## src/rtl/time_ctrl_pkg.sv

```systemverilog
`default_nettype none
//============================================================================
// Module      : time_ctrl_pkg
// Description : Shared encodings for the time-set sequencing logic. The
//               controller state codes double as the field_sel codes, so
//               the display blink mux and the counter wrappers decode the
//               same values.
// Revision    : 1.0 - initial release
//============================================================================
package time_ctrl_pkg;

    // Controller state encoding
    localparam logic [1:0] c_st_run      = 2'd0;
    localparam logic [1:0] c_st_set_hour = 2'd1;
    localparam logic [1:0] c_st_set_min  = 2'd2;
    localparam logic [1:0] c_st_set_sec  = 2'd3;

    // field_sel codes presented to the display / counter wrappers
    localparam logic [1:0] c_field_none = 2'd0;
    localparam logic [1:0] c_field_hour = 2'd1;
    localparam logic [1:0] c_field_min  = 2'd2;
    localparam logic [1:0] c_field_sec  = 2'd3;

    // Field being edited in a given controller state
    function automatic logic [1:0] field_of_state(input logic [1:0] state);
        logic [1:0] field;
        case (state)
            c_st_set_hour: field = c_field_hour;
            c_st_set_min:  field = c_field_min;
            c_st_set_sec:  field = c_field_sec;
            default:       field = c_field_none;
        endcase
        return field;
    endfunction

endpackage
`default_nettype wire

```

## src/rtl/key_press_detect.sv

```systemverilog
`default_nettype none
//============================================================================
// Module      : key_press_detect
// Description : Two-flop synchronizer plus registered falling-edge detector
//               for an active-low push-button.
//   clock      in  system clock
//   reset      in  synchronous, active-low reset
//   i_key      in  raw active-low button (asynchronous)
//   o_press    out one-cycle press pulse, two cycles after first low sample
//   o_released out synchronized key level (1 = released)
// Revision    : 1.0 - initial release
//============================================================================
module key_press_detect (
    input  logic clock,
    input  logic reset,
    input  logic i_key,
    output logic o_press,
    output logic o_released
);

    logic       r_sync1;
    logic       r_sync2;
    logic       r_sync2_d;
    logic [1:0] r_fill;
    logic       r_armed;
    logic       r_press;

    // r_fill marks when r_sync2 reflects the real pin after reset. The
    // detector only arms once the key has been seen released, so a key
    // still held at reset release never yields a press.
    always_ff @(posedge clock) begin
        if (!reset) begin
            r_sync1   <= 1'b1;
            r_sync2   <= 1'b1;
            r_sync2_d <= 1'b1;
            r_fill    <= 2'b00;
            r_armed   <= 1'b0;
            r_press   <= 1'b0;
        end else begin
            r_sync1   <= i_key;
            r_sync2   <= r_sync1;
            r_sync2_d <= r_sync2;
            r_fill    <= {r_fill[0], 1'b1};
            if (r_fill[1] && r_sync2) begin
                r_armed <= 1'b1;
            end
            r_press   <= r_armed && r_sync2_d && !r_sync2;
        end
    end

    assign o_press    = r_press;
    assign o_released = r_sync2;

endmodule
`default_nettype wire

```

## src/rtl/time_set_controller.sv

```systemverilog
`default_nettype none
//============================================================================
// Module      : time_set_controller
// Description : Sequences the BCD time counters between RUN (1 Hz tick
//               forwarded to seconds) and hour/minute/second set modes driven
//               by two push-buttons, with auto-repeat, blink and timeout.
//   clock, reset          system clock, synchronous active-low reset
//   tick_1hz, tick_fast   one-cycle timing pulses (1 Hz, ~4 Hz)
//   key_mode, key_inc     raw active-low push-buttons
//   sec_inc/min_inc/hour_inc/sec_clear  one-cycle counter enables
//   carry_inhibit         high while any field is being set
//   field_sel             0 none, 1 hour, 2 minute, 3 second
//   blink                 display enable for the selected field
// Revision    : 1.0 - initial release
//============================================================================
module time_set_controller
    import time_ctrl_pkg::*;
#(
    parameter int REPEAT_DELAY = 4,
    parameter int TIMEOUT_S    = 30
) (
    input  logic       clock,
    input  logic       reset,
    input  logic       tick_1hz,
    input  logic       tick_fast,
    input  logic       key_mode,
    input  logic       key_inc,
    output logic       sec_inc,
    output logic       min_inc,
    output logic       hour_inc,
    output logic       sec_clear,
    output logic       carry_inhibit,
    output logic [1:0] field_sel,
    output logic       blink
);

    localparam int unsigned c_rep_w = (REPEAT_DELAY < 1) ? 1 : $clog2(REPEAT_DELAY + 1);
    localparam int unsigned c_to_w  = $clog2(TIMEOUT_S + 1);
    localparam logic [c_rep_w-1:0] c_rep_max = c_rep_w'(REPEAT_DELAY);
    localparam logic [c_to_w-1:0]  c_to_last = c_to_w'(TIMEOUT_S - 1);

    logic w_mode_p;
    logic w_inc_p;
    logic w_inc_released;
    logic w_unused_mode_level;

    key_press_detect u_mode_key (
        .clock      (clock),
        .reset      (reset),
        .i_key      (key_mode),
        .o_press    (w_mode_p),
        .o_released (w_unused_mode_level)
    );

    key_press_detect u_inc_key (
        .clock      (clock),
        .reset      (reset),
        .i_key      (key_inc),
        .o_press    (w_inc_p),
        .o_released (w_inc_released)
    );

    logic [1:0]         r_state;
    logic [1:0]         w_state_nxt;
    logic               r_rep_active;
    logic [c_rep_w-1:0] r_rep_cnt;
    logic [c_to_w-1:0]  r_to_cnt;
    logic               r_sec_inc;
    logic               r_min_inc;
    logic               r_hour_inc;
    logic               r_sec_clear;
    logic               r_carry_inhibit;
    logic [1:0]         r_field_sel;
    logic               r_blink;

    logic w_in_set;
    logic w_timeout;
    logic w_rep_fire;
    logic w_inc_evt;
    logic w_entering;

    assign w_in_set   = (r_state != c_st_run);
    // The tick that would make the count reach TIMEOUT_S returns to RUN on
    // the same edge that would have stored it.
    assign w_timeout  = w_in_set && tick_1hz && (r_to_cnt == c_to_last);
    assign w_rep_fire = r_rep_active && !w_inc_released && tick_fast &&
                        (r_rep_cnt == c_rep_max);
    assign w_entering = (w_state_nxt != r_state);

    // Next state and increment event; timeout beats mode, mode beats inc.
    always_comb begin
        w_state_nxt = r_state;
        w_inc_evt   = 1'b0;
        if (w_timeout) begin
            w_state_nxt = c_st_run;
        end else if (w_mode_p) begin
            case (r_state)
                c_st_run:      w_state_nxt = c_st_set_hour;
                c_st_set_hour: w_state_nxt = c_st_set_min;
                c_st_set_min:  w_state_nxt = c_st_set_sec;
                default:       w_state_nxt = c_st_run;
            endcase
        end else if (w_in_set) begin
            w_inc_evt = w_inc_p || w_rep_fire;
        end
    end

    // Auto-repeat tracking: armed by the press pulse, counts tick_fast up to
    // REPEAT_DELAY and then holds there so every later tick fires.
    always_ff @(posedge clock) begin
        if (!reset) begin
            r_rep_active <= 1'b0;
            r_rep_cnt    <= '0;
        end else if (w_inc_released) begin
            r_rep_active <= 1'b0;
            r_rep_cnt    <= '0;
        end else begin
            if (w_inc_p) begin
                r_rep_active <= 1'b1;
            end
            if (r_rep_active && tick_fast && (r_rep_cnt != c_rep_max)) begin
                r_rep_cnt <= r_rep_cnt + 1'b1;
            end
        end
    end

    always_ff @(posedge clock) begin
        if (!reset) begin
            r_state         <= c_st_run;
            r_to_cnt        <= '0;
            r_sec_inc       <= 1'b0;
            r_min_inc       <= 1'b0;
            r_hour_inc      <= 1'b0;
            r_sec_clear     <= 1'b0;
            r_carry_inhibit <= 1'b0;
            r_field_sel     <= c_field_none;
            r_blink         <= 1'b1;
        end else begin
            r_state         <= w_state_nxt;
            r_carry_inhibit <= (w_state_nxt != c_st_run);
            r_field_sel     <= field_of_state(w_state_nxt);

            // Only forward ticks seen while already in RUN, so a tick on the
            // exit edge from a set state is swallowed.
            r_sec_inc   <= (r_state == c_st_run) && tick_1hz;
            r_hour_inc  <= w_inc_evt && (r_state == c_st_set_hour);
            r_min_inc   <= w_inc_evt && (r_state == c_st_set_min);
            r_sec_clear <= w_inc_evt && (r_state == c_st_set_sec);

            if ((w_state_nxt == c_st_run) || w_entering || w_mode_p || w_inc_p) begin
                r_to_cnt <= '0;
            end else if (tick_1hz) begin
                r_to_cnt <= r_to_cnt + 1'b1;
            end

            if ((w_state_nxt == c_st_run) || w_entering || w_inc_evt) begin
                r_blink <= 1'b1;
            end else if (tick_fast) begin
                r_blink <= ~r_blink;
            end
        end
    end

    assign sec_inc       = r_sec_inc;
    assign min_inc       = r_min_inc;
    assign hour_inc      = r_hour_inc;
    assign sec_clear     = r_sec_clear;
    assign carry_inhibit = r_carry_inhibit;
    assign field_sel     = r_field_sel;
    assign blink         = r_blink;

endmodule
`default_nettype wire
```

## config.mk

```make
export PLATFORM = ihp-sg13g2
export DESIGN_NAME = time_set_controller
export DESIGN_NICKNAME = d
export VERILOG_FILES = /design/src/rtl/time_ctrl_pkg.sv /design/src/rtl/key_press_detect.sv /design/src/rtl/time_set_controller.sv
export SDC_FILE = /design/constraint.sdc
export NUM_CORES = 1
export LEC_CHECK = 0
export BUFFER_PORTS_ARGS = -buffer_cell sg13g2_buf_2
export CAP_MARGIN = 10
export CORE_AREA = 20 20 83 86
export CTS_BUF_LIST = sg13g2_buf_8
export DETAILED_ROUTE_END_ITERATION = 16
export DIE_AREA = 0 0 103 106
export MAX_ROUTING_LAYER = Metal4
export PLACE_DENSITY = 0.87
export SYNTH_ARGS = -nofsm -noshare
export SYNTH_HDL_FRONTEND = slang
export SYNTH_SLANG_ARGS = --single-unit
```

## constraint.sdc

```tcl
create_clock -name clock -period 1.5 [get_ports clock]
set_clock_uncertainty 0.05 [all_clocks]
set_input_delay 0.375 -clock clock [delete_from_list [all_inputs] [get_ports clock]]
set_output_delay 0.375 -clock clock [all_outputs]
set_load 0.01 [all_outputs]
```

* Word-level counts from Yosys, hierarchy flattened
Index checks and enable logic that the tools add are counted.
W data, S select, Z words.
** Storage, ports and cells
- Register bits :: 33
- Output and inout bits :: 8
- Bits of input ports :: 6
** Operators by class
- Mux-type cells :: 9
- Add/subtract/negate cells :: 2
- Equal/unequal tests :: 10
- Bitwise operators :: 2
- Reduce and logical (&&, ||, !) cells :: 31
** Operator list (number)
- $logic_and A1 B1 Y1 :: 17
- $pmux W2 S3 :: 2
- $eq A2 B2 Y1 const B :: 4
- $reduce_or A2 Y1 :: 3
- $add A5 B1 Y5 const B :: 1
- $eq A5 B5 Y1 const B :: 1
- $logic_or A1 B1 Y1 :: 5
- $mux W1 :: 5
- $eq A2 B1 Y1 const B :: 2
- $logic_not A2 Y1 :: 2
- $mux W2 :: 2
- $reduce_bool A2 Y1 :: 2
- $add A3 B1 Y3 const B :: 1
- $eq A3 B3 Y1 const B :: 1
- $ne A3 B3 Y1 const B :: 1
- $logic_not A1 Y1 :: 2
- $ne A2 B2 Y1 :: 1
- $not A1 Y1 :: 2

* Logic depth before layout (Yosys ltp)
Gate-level depths: netlist of the first run.
- Depth in word-level cells :: 10
- Depth in mapped cells :: 4
- Gate-level depth less buffers :: 4

* Modules after synthesis
Synthesis of the first run repeated with hierarchy kept, for this count alone.
** Unflattened totals
- Cell total of the unflattened synthesis :: 111
- Area, all modules :: 2367.8 µm²
** By module, submodules not included
- time_set_controller :: sequential area each 930.8 µm², cells each 79, area an instance 1511.4 µm², instances 1
- key_press_detect :: sequential area each 342.9 µm², cells each 16, area an instance 428.2 µm², instances 2

* Least setup slack after synthesis of the first run
Ideal clock, no wire load.
- Path type :: input to register
- Start point :: input port tick_1hz
- End point :: register r_blink, in the netlist blink
- Cell stages on the path :: 4
- Buffers on the path :: 0
- Path slack :: 458 ps
- Arrival :: 869 ps
- Data required time :: 1328 ps
- Cell sequence :: and4_1 nand4_1 nand3_1 nand3b_1
** Between the ends
- Longest elaborated chain between the ends :: 7
- Elaborated cells on any way between the ends :: 9
- Those cells by class :: 1 x eq/ne; 2 x mux; 6 x reduce/logical
** Ends and longest elaborated chain
- start: declaration :: line time_set_controller.sv:24 : input logic tick_1hz,
- $logic_and A1 B1 Y1 * (2 in series) :: line time_set_controller.sv:85 : assign w_timeout = w_in_set && tick_1hz && (r_to_cnt == c_to_last);
- $mux W2 :: line time_set_controller.sv:94 : if (w_timeout) begin
- $ne A2 B2 Y1 / $logic_not A2 Y1 (equally long branches) :: line time_set_controller.sv:88, time_set_controller.sv:156
- $logic_or A1 B1 Y1 :: line time_set_controller.sv:156 : if ((w_state_nxt == c_st_run) || w_entering || w_inc_evt) begin
- $logic_or A1 B1 Y1 * :: line time_set_controller.sv:156
- $reduce_or A2 Y1 (no source line) *
- end signal: assignment :: line time_set_controller.sv:159 : r_blink <= ~r_blink;
- end: declaration :: line time_set_controller.sv:74 : logic r_blink;
Mark *: on every way between the ends. The rest lies on a longest branch, timed or not.
A chain may end at the register's enable or synchronous reset.

* Worst setup path in the final report of the first run
Same ends and word-level chain as after synthesis.

==> results of run 1 <==
==> report_power, final <==
group / switching [W] / total (W) / internal (W)
Combinational: 0.0000219 / 0.0000347 / 0.0000129
Sequential: 0.00000406 / 0.00112 / 0.00112
Clock: 0.000213 / 0.000654 / 0.000440
==> worst max-delay path, delay by kind of cell <==
family | cells | cell delay, ns
AND/OR/NAND/NOR | 4 | 0.62
buffers and inverters | 1 | 0.08
==> synth_stat cells <==
master    instances  area, µm²
nor2b_1           4       36.3
nand4_1           4       43.5
nor3_1            2       18.1
or2_1             1       9.07
nand2b_1          9       81.6
tiehi             1       7.26
buf_1             1       7.26
xnor2_1           4       58.1
nand2_1           7       50.8
nand2_2           1       10.9
and3_1            1       12.7
inv_1             1       5.44
nor4_1            3       32.7
and2_1            1       9.07
dfrbpq_1         31       1520
nor2_1           19        138
o21ai_1           1       9.07
xor2_1            6       87.1
nand3_1           4       36.3
a21oi_1           3       27.2
and4_1            1       14.5
nand3b_1          1       12.7
==> area by class of cell <==
cell class | count | area (µm²) | share of cell area (%)
repair buffers | 14 | 125 | 4.50
inverters | 1 | 5.44 | 0.196
tie cells | 31 | 225 | 8.09
clock buffers | 9 | 212 | 7.64
flip-flops and latches | 31 | 1520 | 54.6
clock inverters | 1 | 5.44 | 0.196
multi-input cells | 72 | 688 | 24.7
==> worst paths after layout <==
path,start,to,cells after the start
worst min-delay path,u_inc_key.r_sync2_d,u_inc_key.o_press,2
worst min register to register,u_inc_key.r_sync2_d,u_inc_key.o_press,2
worst max-delay path,tick_1hz,blink,5
worst max register to register,r_state[0],blink,4
==> cells by family (layout without fill, tap and decap cells) <==
kind of cell | after synthesis | after routing | share of synthesized area [%]
buffers and inverters | 2 | 25 | 0.570
flip-flops | 31 | 31 | 68.2
AO/OA/AOI/OAI | 4 | 4 | 1.63
other | 1 | 31 | 0.326
AND/OR/NAND/NOR | 58 | 58 | 22.7
XOR/XNOR | 10 | 10 | 6.52
==> routing by layer <==
metal	global-route usage [%]	vias up
Metal1	-	455
Metal4	0	0
Metal2	11.8	301
Metal3	5.66	4
Metal5	-	-
==> registers in the layout (all words and copies together) (netlist names), 2 cells and up <==
register and flops:
r_state 2, r_rep_cnt 3, field_sel 2, r_to_cnt 5
==> metrics by stage <==
step                      utilization [%]  instances  total power [W]  setup slack [ns]  instance area (µm²)
after floorplan                         -        136          0.00115             0.458                 2440
after global placement               67.9        149          0.00116             0.317                 2560
after detailed placement             67.9        149          0.00116             0.249                 2560
after CTS                            73.7        159          0.00182             0.418                 2780
after global routing                 73.7        159          0.00186             0.343                 2780
final                                73.7        159          0.00181             0.410                 2780
==> cell usage in the layout, fill, tap and decap left out <==
master,synthesis,routed
xor2_1,6,6
buf_2,0,13
inv_1,1,2
nor2b_1,4,4
and3_1,1,1
buf_8,0,9
nand3b_1,1,1
o21ai_1,1,1
or2_1,1,1
xnor2_1,4,4
nor3_1,2,2
buf_1,1,1
nor4_1,3,3
a21oi_1,3,3
nor2_1,19,19
nand2b_1,9,9
nand2_1,7,7
dfrbpq_1,31,31
nand2_2,1,1
and2_1,1,1
tiehi,1,31
nand4_1,4,4
and4_1,1,1
nand3_1,4,4
==> flow_summary.ini, run 1 <==
[global_route]
antenna_found_initial = 0
grt.overflow.total = 0
first_global_vias = 819
grt_pass1_wl_um = 4740
grt_max_degree = 9
grt_usage_pct = 5.79

[clock_network]
h-tree-depth = 3
cts_buffer_depth = 2
clk_latency_ns = 0.16
clock_sinks = 31
postCtsSetupBuffers = 0
root_buffer = buf_8
hold_buffers = 0
cts_resized = 0
clkSlewWorstSetupHoldPaths_ns = 0.02
numCtsBuffers = 9
tritoncts = built

[timing]
final-setup-viol-count = 0
hold_violations = 0
hold_slack_ns = 0.208
fmax_mhz = 918
fin_crit_ns = 1.09
tightest_slew_ns = 0.228
final-max-slew-violation-count = 0
rsz0062_at_grt = no
maxSlewHeadroom_pct = 90.9
drv_fanout = 0
tns_ns = 0
min_period_over_period_pct = 72.6

[floorplanning]
taps = 0
num_rows = 16
coreArea_um2 = 3770
initial_utilization_pct = 59.0
die_w_um = 103
pin_count = 14
die_area_um2 = 10900
die_h_um = 106

[detailed_routing]
top_layer_used = Metal4
drc = 0
vias = 760
wl_metal2_um = 1610
metal4_length_um = 16
viasPerCell = 4.78
routed_wirelength_um = 2800
first_pass_iters = 4
antenna_left = 0
initialDrtViolationCount = 42
wl_metal3_um = 1170
routedWlPerCell_um = 17.6

[finish]
num_antenna_cells = 0
fillCellCount = 163
layout-drive-gt1-share_pct = 14.5
num-nets-final = 166
area_delta_synth_final_pct = 24.9

[setup_path]
cp.required_ns = 1.49
criticalPathCategory = input pin to flip-flop
r2r_slack_ns = 0.44
worstSetupStartpointType = input pin
cp_slowest_stage_delay_ns = 0.18
cp_max_fo = 6
crit_chain = buf_2, and4_1, nand4_1, nand3_1, nand3b_1
slowest_stage = nand4_1
arrival_ns = 1.08
end_kind = flip-flop

[power]
leakagePower_nw = 79.5
powerDensity_nw_per_um2 = 651
ir_worst_vdd_mv = 3.66

[logic_synthesis]
ys_ff_latch = 31
synth.distinct_cells = 22
synth_warnings = 1
avgSynthCellArea_um2 = 21.0
syn_area_um2 = 2230
ys_seq_area_share_pct = 68.2
synthCells = 106

[placement]
gp_congestion = 0.615
dp_hpwl_um = 2140
port_buffers = 13

[run]
drv_cap = 0

[run_status]
status = finished clean

[min_path]
hold_path.class = flip-flop to flip-flop
(Power assumes the default switching activity.)
==> run 2, diff against run 1 <==
==> constraint.sdc (replaced) <==
create_clock -name clock -period 1.09 [get_ports clock]
set_clock_uncertainty 0.05 [all_clocks]
set_input_delay 0.2725 -clock clock [delete_from_list [all_inputs] [get_ports clock]]
set_output_delay 0.2725 -clock clock [all_outputs]
set_load 0.01 [all_outputs]
==> run 2 against run 1 <==
Power is 38% higher. Sequential power increased by 38%. Critical path type is now flip-flop to flip-flop. Sequential share of layout area shrank 0.60 points. Largest cell class unchanged. Largest power group unchanged. Core utilization increased by 0.82 points. Sequential cell count unchanged. Setup slack got worse by 0.35 ns. Global-route usage grew 0.88 points.
==> flow_summary.ini, run 2 (synthesized netlist as in run 1, its figures left out) <==
[floorplanning]
taps = 0
pin_count = 14
die_w_um = 103
die_area_um2 = 10900
num_rows = 16
die_h_um = 106
initial_utilization_pct = 59.0
coreArea_um2 = 3770

[timing]
fin_crit_ns = 1.03
fmax_mhz = 969
min_period_over_period_pct = 94.7
tightest_slew_ns = 0.159
rsz0062_at_grt = no
maxSlewHeadroom_pct = 93.7
hold_violations = 0
hold_slack_ns = 0.209
final-setup-viol-count = 0
tns_ns = 0
final-max-slew-violation-count = 0
drv_fanout = 0

[clock_network]
h-tree-depth = 3
root_buffer = buf_8
clkSlewWorstSetupHoldPaths_ns = 0.02
hold_buffers = 0
clk_latency_ns = 0.16
tritoncts = built
cts_resized = 0
clock_sinks = 31
numCtsBuffers = 9
cts_buffer_depth = 2

[setup_path]
criticalPathCategory = flip-flop to flip-flop
worstSetupStartpointType = flip-flop
cp_max_fo = 5
cp.required_ns = 1.08
reg2reg_to = r_to_cnt[0]
r2r_slack_ns = 0.06
end_kind = flip-flop
arrival_ns = 1.03
rr_worst_depth = 5
r2r_start = r_to_cnt[0]

[power]
p_int_w = 0.00216
powerDensity_nw_per_um2 = 890
power_frac_comb_pct = 2.1
swShare_pct = 13.7
ir_worst_vdd_mv = 8.86
switching_power_w = 0.000342
leakagePower_nw = 74.5
p_seq_share_pct = 61.6
clock_power_share_pct = 36.4

[detailed_routing]
first_pass_iters = 4
routed_wirelength_um = 3240
viasPerCell = 5.07
antenna_left = 0
routedWlPerCell_um = 19.9
drc = 0
vias = 826
initialDrtViolationCount = 53

[finish]
largest_registers = r_to_cnt x5, r_rep_cnt x3
area_delta_synth_final_pct = 26.2
num-nets-final = 170
layout-drive-gt1-share_pct = 14.7
layout_common_cells = 31 x dfrbpq_1, 31 x tiehi, 19 x nor2_1
largest_reg_flops = 5
num_antenna_cells = 0
largest-register = r_to_cnt

[placement]
dp_hpwl_um = 2410
port_buffers = 13
gp_congestion = 0.615

[global_route]
grt_max_degree = 9
first_global_vias = 877
grt_pass1_wl_um = 5530
grt_usage_pct = 6.67
grt.overflow.total = 0
antenna_found_initial = 0

[min_path]
holdPathEnd = u_inc_key.o_press
worstHoldStart = u_inc_key.r_sync2_d
min_path_cells = 2
hold_path.class = flip-flop to flip-flop

[run]
drv_cap = 0

[run_status]
status = finished clean
-- run 2: cell type report --
| type | instances | area, µm² |
|---|---|---|
| Sequential cell | 31 | 1520 |
| Inverter | 1 | 5.44 |
| Fill cell | 175 | 963 |
| Multi-Input combinational cell | 72 | 688 |
| Clock inverter | 1 | 5.44 |
| Tie cell | 31 | 225 |
| Timing Repair Buffer | 18 | 156 |
| Clock buffer | 9 | 212 |
-- run 2: through the flow --
stage | setup WS, ns | std cells | power, W | utilization (%) | cell area [µm²]
global placement | 0.0397 | 151 | 0.00160 | 68.3 | 2580
detailed placement | -0.0179 | 151 | 0.00160 | 68.3 | 2580
floorplan | 0.151 | 136 | 0.00158 | - | 2440
global route | 0.00226 | 163 | 0.00257 | 74.5 | 2810
finish | 0.0578 | 163 | 0.00250 | 74.5 | 2810
CTS | 0.0646 | 163 | 0.00252 | 74.5 | 2810
-- run 2: metal layers --
| layer | up-vias | track usage, % | share of wire (%) | routed length [µm] |
|---|---|---|---|---|
| Metal1 | 461 | - | - | - |
| Metal2 | 351 | 13.8 | 62 | 2000 |
| Metal3 | 14 | 6.35 | 37 | 1210 |
| Metal4 | 0 | 0 | 1.1 | 36 |
| Metal5 | - | - | 0 | 0 |
-- run 2: power groups by stage --
| stage | Sequential, W | Clock [W] | Combinational, W |
|---|---|---|---|
| finish | 0.00154 | 0.000910 | 0.0000517 |
| global route | 0.00154 | 0.000969 | 0.0000606 |
| CTS | 0.00154 | 0.000928 | 0.0000489 |
| detailed placement | 0.00155 | 0 | 0.0000481 |
| global placement | 0.00155 | 0 | 0.0000464 |
| floorplan | 0.00155 | 0 | 0.0000301 |
-- run 2: worst max-delay path by stage --
stage	from	to	slack, ns	cells after the start
after floorplan	tick_1hz	blink	0.15	4
after global placement	tick_1hz	blink	0.04	5
after detailed placement	tick_1hz	blink	-0.02	5
after CTS	r_to_cnt[0]	r_to_cnt[2]	0.06	5
after global routing	r_rep_cnt[2]	hour_inc	0.002	4
final	r_to_cnt[0]	r_to_cnt[0]	0.06	5
-- run 2: critical path: stages, from the launching register on --
cell and delay [ns]:
dfrbpq_1 0.22, and4_1 0.19, nand4_1 0.18, nand3_1 0.12, buf_2 0.12, nor2_1 0.04
-- run 2: what timing repair did --
item,CTS,global route
endpoints found under the setup margin,1,4
setup buffers,2,0
pin swaps,1,1
==> run 3, diff against run 2 <==
--- a/config.mk
+++ b/config.mk
@@ -13,6 +13,7 @@
 export DIE_AREA = 0 0 103 106
 export MAX_ROUTING_LAYER = Metal4
 export PLACE_DENSITY = 0.87
+export SETUP_SLACK_MARGIN = 0.4
 export SYNTH_ARGS = -nofsm -noshare
 export SYNTH_HDL_FRONTEND = slang
 export SYNTH_SLANG_ARGS = --single-unit
==> run 3 against run 2 <==
Wire length up 18%. Setup slack better by 0.084 ns. Non-clock buffer count up 15. Die area unchanged. Sequential cell count unchanged. Highest routed layer unchanged.
==> flow_summary.ini, run 3 (synthesized netlist as in run 1, its figures left out) <==
[run_status]
status = finished clean

[setup_path]
cp_slowest_stage_delay_ns = 0.20
end_kind = flip-flop
path_common_cell = nor2b_2
arrival_ns = 0.91
crit_chain = nor2b_2, nand4_1, nor2b_2, nor4_2
criticalPathCategory = flip-flop to flip-flop
r2r_slack_ns = 0.14
slowest_stage = dfrbpq_2
worstSetupStartpointType = flip-flop
cp_max_fo = 3
cp.required_ns = 1.05

[global_route]
first_global_vias = 907
grt_pass1_wl_um = 5540
antenna_found_initial = 0
grt.overflow.total = 0
grt_usage_pct = 6.75
grt_max_degree = 9

[detailed_routing]
routedWlPerCell_um = 21.5
viasPerCell = 5.09
routed_wirelength_um = 3820
antenna_left = 0
vias = 906
first_pass_iters = 4
initialDrtViolationCount = 70
drc = 0

[timing]
min_period_over_period_pct = 87.0
maxSlewHeadroom_pct = 93.4
final-setup-viol-count = 0
drv_fanout = 0
hold_violations = 0
final-max-slew-violation-count = 0
tightest_slew_ns = 0.166
tns_ns = 0
fin_crit_ns = 0.949
fmax_mhz = 1050
rsz0062_at_grt = yes

[floorplanning]
initial_utilization_pct = 59.0
die_area_um2 = 10900
coreArea_um2 = 3770
die_h_um = 106
num_rows = 16
taps = 0
die_w_um = 103
pin_count = 14

[power]
powerDensity_nw_per_um2 = 816
ir_worst_vdd_mv = 9.76
leakagePower_nw = 69.9

[clock_network]
clk_latency_ns = 0.16
root_buffer = buf_8
hold_buffers = 0
cts_buffer_depth = 2
tritoncts = built
clock_sinks = 31
clkSlewWorstSetupHoldPaths_ns = 0.02
h-tree-depth = 3
numCtsBuffers = 9

[placement]
gp_congestion = 0.621
placed_area_um2 = 2580
port_buffers = 13
dp_hpwl_um = 2400

[finish]
num-nets-final = 185
largest_registers = r_to_cnt x5, r_rep_cnt x3
largest_reg_flops = 5
layout-drive-gt1-share_pct = 29.8
num_antenna_cells = 0
area_delta_synth_final_pct = 37.7
fin_area_um2 = 3070
layout_common_cells = 31 x tiehi, 21 x dfrbpq_1, 17 x buf_1
largest-register = r_to_cnt
final_common_cell = tiehi

[min_path]
hold_path.class = flip-flop to flip-flop

[run]
drv_cap = 0
-- run 3: cell count changes in the layout (fill, tap and decap cells not counted), moves of 2 or more --
cell,before,now
buf_8,9,11
dfrbpq_1,31,21
dfrbpq_2,0,10
nor2_2,0,8
nor4_1,3,0
nor2b_2,0,2
nor4_2,0,3
nor2b_1,4,2
buf_1,4,17
nor2_1,19,11
-- run 3: final cells by class --
type,count,area [µm²]
flip-flops and latches,31,1540
multi-input cells,72,778
fillers,125,708
repair buffers,33,303
tie cells,31,225
clock buffers,9,212
clock inverters,1,5.44
inverters,1,5.44
-- run 3: report_power, final --
| part | internal (W) | switching [W] |
|---|---|---|
| clock network | 0.000606 | 0.000295 |
| registers | 0.00154 | 0.00000530 |
| logic | 0.0000232 | 0.0000356 |
| total | 0.00217 | 0.000336 |
-- run 3: per-stage QoR --
stage	std cells	setup WS, ns	power, W	hold slack (ns)	utilization [%]
after floorplan	136	0.180	0.00158	0.194	-
after global placement	152	0.104	0.00160	0.200	68.5
after detailed placement	152	0.0811	0.00160	0.203	68.5
after CTS	171	0.205	0.00251	0.210	78.5
after global routing	178	0.103	0.00257	0.214	81.3
final	178	0.141	0.00250	0.205	81.3
-- run 3: path summary, 6_finish.rpt --
path,start,to,cells after the start
setup reg to reg,r_rep_cnt[2],hour_inc,4
hold reg to reg,u_inc_key.r_sync2_d,u_inc_key.o_press,2
setup / recovery,r_rep_cnt[2],hour_inc,4
hold / removal,u_inc_key.r_sync2_d,u_inc_key.o_press,2
-- run 3: timing repair --
item | in CTS | in global routing
endpoints found under the setup margin | 25 | 27
pin swaps | 5 | 3
gates resized for setup | 22 | 11
cloned | 0 | 0
setup buffers | 9 | 7
-- run 3: layer usage --
metal,GRT usage [%],vias up,wire length (µm)
Metal4,0,0,102
Metal2,13.7,388,2400
Metal5,-,-,0
Metal1,-,496,-
Metal3,6.65,22,1310
-- run 3: critical path, delay by kind of cell (launching register included) --
family | cells | cell delay (ns)
flip-flops | 1 | 0.20
AND/OR/NAND/NOR | 4 | 0.55
